**config.mk**
```make
export PLATFORM = ihp-sg13g2
export DESIGN_NAME = reg_read_unit
export DESIGN_NICKNAME = d
export VERILOG_FILES = /design/src/rtl/regfile_pkg.sv /design/src/rtl/reg_scoreboard.sv /design/src/rtl/reg_read_unit.sv
export SDC_FILE = /design/constraint.sdc
export NUM_CORES = 2
export LEC_CHECK = 0
export BUFFER_PORTS_ARGS = -buffer_cell sg13g2_buf_2
export CORE_ASPECT_RATIO = 1.75
export CORE_MARGIN = 20
export CORE_UTILIZATION = 30
export DETAILED_ROUTE_END_ITERATION = 7
export HOLD_SLACK_MARGIN = 0.03
export PLACE_DENSITY_LB_ADDON = 0.08
export SLEW_MARGIN = 15
export SYNTH_ARGS = -nofsm -noshare
export SYNTH_HDL_FRONTEND = slang
export SYNTH_SLANG_ARGS = --single-unit
```
**constraint.sdc**
```tcl
create_clock -name clk -period 42.8 [get_ports clk]
set_input_delay 10.7 -clock clk [delete_from_list [all_inputs] [get_ports clk]]
set_output_delay 10.7 -clock clk [all_outputs]
set_load 0.01 [all_outputs]
```
**src/rtl/regfile_pkg.sv**
```systemverilog
// Shared register-file sizing for the operand read stage.
package regfile_pkg;
  localparam int XLEN  = 32;
  localparam int NREGS = 32;
  localparam int AW    = $clog2(NREGS);

  typedef logic [AW-1:0] reg_addr_t;
endpackage

```
**src/rtl/reg_scoreboard.sv**
```systemverilog
// Busy-bit tracking for in-flight destinations and RAW/WAW hazard detection.
// REGREAD_BYPASS_EN: a source being written back this cycle is not a RAW hazard.
module reg_scoreboard
  import regfile_pkg::*;
#(
  parameter int  NREGS = regfile_pkg::NREGS,
  localparam int AW    = $clog2(NREGS)
) (
  input  logic          clk,
  input  logic          reset,
  input  logic [AW-1:0] rs1_addr,
  input  logic [AW-1:0] rs2_addr,
  input  logic          dst_en,
  input  logic [AW-1:0] dst_addr,
  input  logic          set_en,
  input  logic          wb_en,
  input  logic [AW-1:0] wb_addr,
  output logic          raw_hazard,
  output logic          waw_hazard
);
  logic [NREGS-1:0] busy_q;
  logic [NREGS-1:0] busy_d;
  logic rs1_busy, rs2_busy, dst_busy, dst_clr;

  // Clear first so a same-address issue in the writeback cycle keeps the bit set.
  always_comb begin
    busy_d = busy_q;
    if (wb_en) busy_d[wb_addr] = 1'b0;
    if (set_en && dst_addr != '0) busy_d[dst_addr] = 1'b1;
    busy_d[0] = 1'b0;
  end

  always_ff @(posedge clk or posedge reset) begin
    if (reset) busy_q <= '0;
    else       busy_q <= busy_d;
  end

  assign rs1_busy = busy_q[rs1_addr] && (rs1_addr != '0);
  assign rs2_busy = busy_q[rs2_addr] && (rs2_addr != '0);
  assign dst_busy = busy_q[dst_addr] && (dst_addr != '0);
  assign dst_clr  = wb_en && (wb_addr == dst_addr);

`ifdef REGREAD_BYPASS_EN
  logic rs1_clr, rs2_clr;
  assign rs1_clr    = wb_en && (wb_addr == rs1_addr);
  assign rs2_clr    = wb_en && (wb_addr == rs2_addr);
  assign raw_hazard = (rs1_busy && !rs1_clr) || (rs2_busy && !rs2_clr);
`else
  assign raw_hazard = rs1_busy || rs2_busy;
`endif

  assign waw_hazard = dst_en && dst_busy && !dst_clr;
endmodule

```
**src/rtl/reg_read_unit.sv**
```systemverilog
// Register read stage: register file, scoreboard interlock and a one-entry operand register.
// REGREAD_BYPASS_EN: forward same-cycle writeback data into the operands.
module reg_read_unit
  import regfile_pkg::*;
#(
  parameter int  XLEN  = regfile_pkg::XLEN,
  parameter int  NREGS = regfile_pkg::NREGS,
  localparam int AW    = $clog2(NREGS)
) (
  input  logic            clk,
  input  logic            reset,
  input  logic            rd_valid,
  output logic            rd_ready,
  input  logic [AW-1:0]   rs1_addr,
  input  logic [AW-1:0]   rs2_addr,
  input  logic            dst_en,
  input  logic [AW-1:0]   dst_addr,
  input  logic            wb_en,
  input  logic [AW-1:0]   wb_addr,
  input  logic [XLEN-1:0] wb_data,
  output logic            out_valid,
  input  logic            out_ready,
  output logic [XLEN-1:0] rs1_data,
  output logic [XLEN-1:0] rs2_data
);
  logic [XLEN-1:0] rf_q [NREGS];
  logic [XLEN-1:0] rs1_q, rs1_d, rs2_q, rs2_d;
  logic [XLEN-1:0] rs1_val, rs2_val;
  logic            out_valid_q, out_valid_d;
  logic            raw_hazard, waw_hazard, accept;

  reg_scoreboard #(.NREGS(NREGS)) u_scoreboard (
    .clk        (clk),
    .reset      (reset),
    .rs1_addr   (rs1_addr),
    .rs2_addr   (rs2_addr),
    .dst_en     (dst_en),
    .dst_addr   (dst_addr),
    .set_en     (accept && dst_en),
    .wb_en      (wb_en),
    .wb_addr    (wb_addr),
    .raw_hazard (raw_hazard),
    .waw_hazard (waw_hazard)
  );

  assign rd_ready = !raw_hazard && !waw_hazard && (!out_valid_q || out_ready);
  assign accept   = rd_valid && rd_ready;

  // Entry 0 is never written, so it stays at its reset value of zero.
  always_ff @(posedge clk or posedge reset) begin
    if (reset) begin
      for (int i = 0; i < NREGS; i++) rf_q[i] <= '0;
    end else if (wb_en && wb_addr != '0) begin
      rf_q[wb_addr] <= wb_data;
    end
  end

  always_comb begin
    rs1_val = rf_q[rs1_addr];
    rs2_val = rf_q[rs2_addr];
`ifdef REGREAD_BYPASS_EN
    if (wb_en && wb_addr == rs1_addr) rs1_val = wb_data;
    if (wb_en && wb_addr == rs2_addr) rs2_val = wb_data;
`endif
    if (rs1_addr == '0) rs1_val = '0;
    if (rs2_addr == '0) rs2_val = '0;

    out_valid_d = out_valid_q;
    rs1_d       = rs1_q;
    rs2_d       = rs2_q;
    if (accept) begin
      out_valid_d = 1'b1;
      rs1_d       = rs1_val;
      rs2_d       = rs2_val;
    end else if (out_ready) begin
      out_valid_d = 1'b0;
    end
  end

  always_ff @(posedge clk or posedge reset) begin
    if (reset) begin
      out_valid_q <= 1'b0;
      rs1_q       <= '0;
      rs2_q       <= '0;
    end else begin
      out_valid_q <= out_valid_d;
      rs1_q       <= rs1_d;
      rs2_q       <= rs2_d;
    end
  end

  assign out_valid = out_valid_q;
  assign rs1_data  = rs1_q;
  assign rs2_data  = rs2_q;
endmodule

```
Word-level counts from Yosys, hierarchy flattened
Index checks and enable logic that the tools add are counted.
{"block": "totals", "inputBits": 58, "wordCells": 106, "output_inout_bits": 66, "register_bits": 1120}
{"block": "op_classes", "eq_ne": 1, "muxes": 25, "bitwise_logic": 6, "n_reduce_logical": 28, "magnitude_cmp": 10}
{"cell": "$bwmux W1024", "count": 1}
{"cell": "$bmux W32 S5", "count": 2}
{"cell": "$mux W32", "count": 9}
{"cell": "$demux W32 S5", "count": 1}
{"cell": "$and A32 B32 Y32", "count": 1}
{"cell": "$not A32 Y32", "count": 1}
{"cell": "$or A32 B32 Y32", "count": 1}
{"cell": "$lt A5 B6 Y1 const B", "count": 4}
{"cell": "$reduce_bool A5 Y1", "count": 4}
{"cell": "$ge A6 B6 Y1 const B", "count": 3}
{"cell": "$not A5 Y6", "count": 3}
{"cell": "$bmux W1 S5", "count": 3}
{"cell": "$logic_and A1 B1 Y1", "count": 15}
{"cell": "$demux W1 S5", "count": 2}
{"cell": "$ge A5 B1 Y1 const B", "count": 2}
{"cell": "$logic_not A5 Y1", "count": 2}
{"cell": "$mux W1", "count": 7}
{"cell": "$lt A6 B1 Y1 const B", "count": 1}
{"cell": "$eq A5 B5 Y1", "count": 1}
{"cell": "$logic_not A1 Y1", "count": 4}
{"cell": "$logic_or A1 B1 Y1", "count": 2}
{"cell": "$reduce_bool A2 Y1", "count": 1}

Longest topological paths before layout
{"block": "logic_depth", "ltp_word": 12, "depth_mapped": 13, "mapped_depth_nobuf": 7}

By module
A second synthesis with hierarchy kept.
{"block": "unflattened", "hier_cells": 4365, "area_unflattened_um2": 111035.6}
{"module": "reg_read_unit", "seq_area_each_um2": 51781.2, "cells_per_inst": 4156, "n_inst": 1, "area_per_inst_um2": 107027.8}
{"module": "reg_scoreboard", "seq_area_each_um2": 1518.7, "cells_per_inst": 209, "n_inst": 1, "area_per_inst_um2": 4007.8}

Worst setup path after synthesis
No wires, ideal clock.
{"block": "synth_timing", "path_type": "input port to output port", "startpoint": "input rs1_addr[0]", "endpoint": "output rd_ready", "n_path_buf": 2, "setup_slack_ns": 20.476, "path_stages": 8, "required_ns": 32.100, "arrival_time_ns": 11.624, "path_cell_list": "buf_4 -> buf_8 -> mux2_1 -> a221oi_1 -> or4_1 -> nand3_1 -> nor4_2 -> and2_1"}
{"block": "synth_via", "elab_chain_cells": 7, "elab_cells_between_ends": 8, "cone_classes": "mux (2); reduce/logical (6)"}
{"element": "from (decl)", "line_no": "reg_read_unit.sv:14", "text": "input logic [AW-1:0] rs1_addr,"}
{"element": "$bmux W1 S5", "line_no": "reg_scoreboard.sv:38", "text": "assign rs1_busy = busy_q[rs1_addr] && (rs1_addr != '0);"}
{"element": "$mux W1 (implied by the code)", "line_no": "reg_scoreboard.sv:38"}
{"element": "$logic_and A1 B1 Y1 *", "line_no": "reg_scoreboard.sv:38"}
{"element": "$logic_or A1 B1 Y1 *", "line_no": "reg_scoreboard.sv:49", "text": "assign raw_hazard = rs1_busy || rs2_busy;"}
{"element": "$logic_not A1 Y1 *", "line_no": "reg_read_unit.sv:46", "text": "assign rd_ready = !raw_hazard && !waw_hazard && (!out_valid_q || out_ready);"}
{"element": "$logic_and A1 B1 Y1 * (2 in series)", "line_no": "reg_read_unit.sv:46"}
{"element": "to (decl)", "line_no": "reg_read_unit.sv:13", "text": "output logic rd_ready,"}
Mark *: on every way between the ends. The rest lies on a longest branch, timed or not. The select of a mux whose other input is x is not followed.

Worst setup path after layout
{"block": "layout_timing", "startpoint": "input rs2_addr[0]", "endpoint": "output rd_ready"}
{"block": "layout_via", "elab_chain_cells": 7, "elab_cells_between_ends": 8, "cone_classes": "mux (2); reduce/logical (6)"}
{"element": "from (decl)", "line_no": "reg_read_unit.sv:15", "text": "input logic [AW-1:0] rs2_addr,"}
{"element": "$bmux W1 S5", "line_no": "reg_scoreboard.sv:39", "text": "assign rs2_busy = busy_q[rs2_addr] && (rs2_addr != '0);"}
{"element": "$mux W1 (implied by the code)", "line_no": "reg_scoreboard.sv:39"}
{"element": "$logic_and A1 B1 Y1 *", "line_no": "reg_scoreboard.sv:39"}
{"element": "$logic_or A1 B1 Y1 *", "line_no": "reg_scoreboard.sv:49"}
{"element": "$logic_not A1 Y1 *", "line_no": "reg_read_unit.sv:46"}
{"element": "$logic_and A1 B1 Y1 * (2 in series)", "line_no": "reg_read_unit.sv:46"}
Marks and branches as above.

==> reports/qor.csv <==
stage;metric;value;unit
clock_network;cts_setup_buffers;0;
sta;slew_viol_final;0;
final_layout;areaGrowthSynthToFinish;10.3;%
die;die_x;489;um
sta;drv_fanout;0;
clock_network;root_buffer;buf_16;
pwr;p_per_area;27.7;nW/um2
final_layout;drive_above_1_share;0.0744;
detailed_routing;drt_iter0_drc;1890;
pwr;peakVddDrop;302;uV
setup_path;worst_ep_arrival_time;12.69;ns
final_layout;final_common_cell;mux2_1;
die;core_region_area;351000;um2
yosys;ys_seq_elements;1088;
setup_path;crit_path_start_kind;input pin;
yosys;synth_comb_area_leader;multiplexers;
die;initial_utilization;0.301;
final_layout;nNetsFinal;4497;
detailed_routing;dr_wl_metal3;132;mm
detailed_routing;ant_nets;0;
setup_path;r2r_slack;40.28;ns
yosys;synth_xor_area_frac;0.000686;
clock_network;cts_tree;built;
detailed_routing;drt_wl_total;309;mm
placed_design;dp_hpwl;231;mm
setup_path;crit_type;in2out;
grt;gr-usage-all-layers;0.0971;
yosys;postSynthAreaPerCell;27.0;um2
yosys;yosys.area_share.simple;0.0226;
grt;grt_pass1_vias;39773;
yosys;synthesis.nets;3980;
yosys;yosys_warnings;1;
clock_network;cts_sinks;1088;
die;die_h;825;um
placed_design;portBuffers;123;
grt;grt_first_pass_wirelength;418;mm
detailed_routing;metal4WireLength;5.47;mm
clock_network;clock_latency;0.40;ns
setup_path;cp.required;32.10;ns
die;die_area;403000;um2
yosys;ys_types;35;
clock_network;cts_resized;0;
setup_path;cp-end-kind;primary output;
setup_path;crit_fanout;8;
die;pin_count;124;
clock_network;cts_buffer_depth;4;
clock_network;numCtsBuffers;177;
detailed_routing;dr_total_vias;36212;
yosys;syn_inst;3922;
outcome;status;finished clean;
sta;hold_viol;0;
grt;overflow;0;
sta;fin_hold_ws;0.314;ns
sta;finalSetupTns;0;ns
final_layout;most-common-layout-cells;mux2_1, dfrbpq_1, buf_1, mux4_1, buf_16;
sta;relSlewSlack;0.212;
grt;grt_max_degree;9;
clock_network;postCtsHoldBufs;0;
clock_network;cts_max_level;5;
yosys;syn_area;106000;um2
sta;tightest_slew;1.98;ns
yosys;seq_area_frac_synth;0.504;
die;tap_cells;0;
detailed_routing;metal2Wirelength;171;mm
sta;rsz0062_at_grt;no;
grt;antenna_found_initial;8;
flow_run;drv_cap;0;
detailed_routing;wl_per_cell;69.3;um
detailed_routing;drtPass1Iterations;5;
final_layout;fill_cells;21353;
pwr;p_leak;15500;nW
sta;setup_violations;0;
sta;max_freq;42.7;MHz
sta;finClkSkew;0.0101;ns
sta;period_share;0.547;
placed_design;gp_congestion;0.496;
yosys;synth.area.mux_share;0.407;
detailed_routing;drc;0;
clock_network;clk_pin_slew;0.02;ns
sta;finalCriticalPeriod;23.39;ns
die;row_count;207;
detailed_routing;drt-vias-per-instance;8.11;
worst_hold_path;hold_path_class;reg2reg;
yosys;synth_compound_area_frac;0.0210;
[through the flow]
stage               power [mW]  utilization  setup WS, ns  cell area, um2  std cells
floorplan                 2.14            -         13.68          106000       3922
global placement          2.20        0.306         19.50          108000       4260
detailed placement        2.20        0.306         19.43          108000       4260
CTS                       3.23        0.332         19.42          117000       4461
global route              3.32        0.333         19.30          117000       4464
finish                    3.23        0.333         19.41          117000       4464
[worst paths after layout]
path                                end               startpoint  cells past startpoint
setup / recovery               rd_ready              rs2_addr[0]                      9
hold / removal              rs1_data[3]              rs1_data[3]                      1
setup reg to reg           rs1_data[11]  u_scoreboard.busy_q[26]                     11
hold reg to reg             rs1_data[3]              rs1_data[3]                      1
max in group asynchronous       rf_q[0]                    reset                     13
min in group asynchronous     rf_q[820]                    reset                      2
[cell type report]
cell class,count,area (um2),area share
repair buffers,830,6250,0.0536
flip-flops and latches,1088,53300,0.457
diodes,3,16.3,0.000140
clock buffers,201,9120,0.0782
inverters,54,298,0.00255
multi-input cells,2288,47700,0.409
[sequential cells by signal (all words and copies together) (netlist names)]
name	count
rf_q	992
rs1_data	32
rs2_data	32
u_scoreboard.busy_q	31
out_valid	1
[synthesized netlist by cell type (all sizes together)]
master,instances,area share
a21o,5,0.00060
a21oi,31,0.0027
a221oi,25,0.0034
a22oi,64,0.0066
and2,12,0.0010
and3,1,0.00012
and4,1,0.00014
buf,492,0.042
dfrbpq,1088,0.50
inv,54,0.0028
mux2,1258,0.22
mux4,529,0.19
nand2,68,0.0047
nand2b,19,0.0016
nand3,16,0.0014
nand3b,3,0.00036
nand4,5,0.00051
nor2,85,0.0058
nor2b,26,0.0023
nor3,20,0.0019
nor4,19,0.0021
o21ai,90,0.0077
or2,2,0.00017
or3,1,0.00012
or4,3,0.00041
xnor2,1,0.00014
xor2,4,0.00055
[worst max-delay path, cell delays in order]
cell and delay, ns:
buf_2 0.10, nor2b_1 0.61, buf_1 0.41, a221oi_1 0.16, a21o_1 0.14, a221oi_1 0.22
nor4_2 0.14, and2_1 0.12, buf_2 0.09
[report_power, final]
part	internal, mW	switching, mW	total [mW]
combinational	0.253	0.167	0.421
sequential	1.65	0.111	1.76
clock	0.683	0.350	1.05
[cells by family after synthesis]
family	after synthesis
mux	1787
flops	1088
buf+inv	546
simple gates	281
compound gates	215
xor+xnor	5
[routing by layer]
| layer | share of wire | vias to the layer above | track usage |
|---|---|---|---|
| Metal1 | - | 17380 | - |
| Metal3 | 0.43 | 493 | 0.150 |
| Metal2 | 0.55 | 18318 | 0.244 |
| Metal5 | 0.00090 | - | 0 |
| Metal4 | 0.018 | 21 | 0.00290 |
No activity file was read; power rests on OpenSTA's default activity.
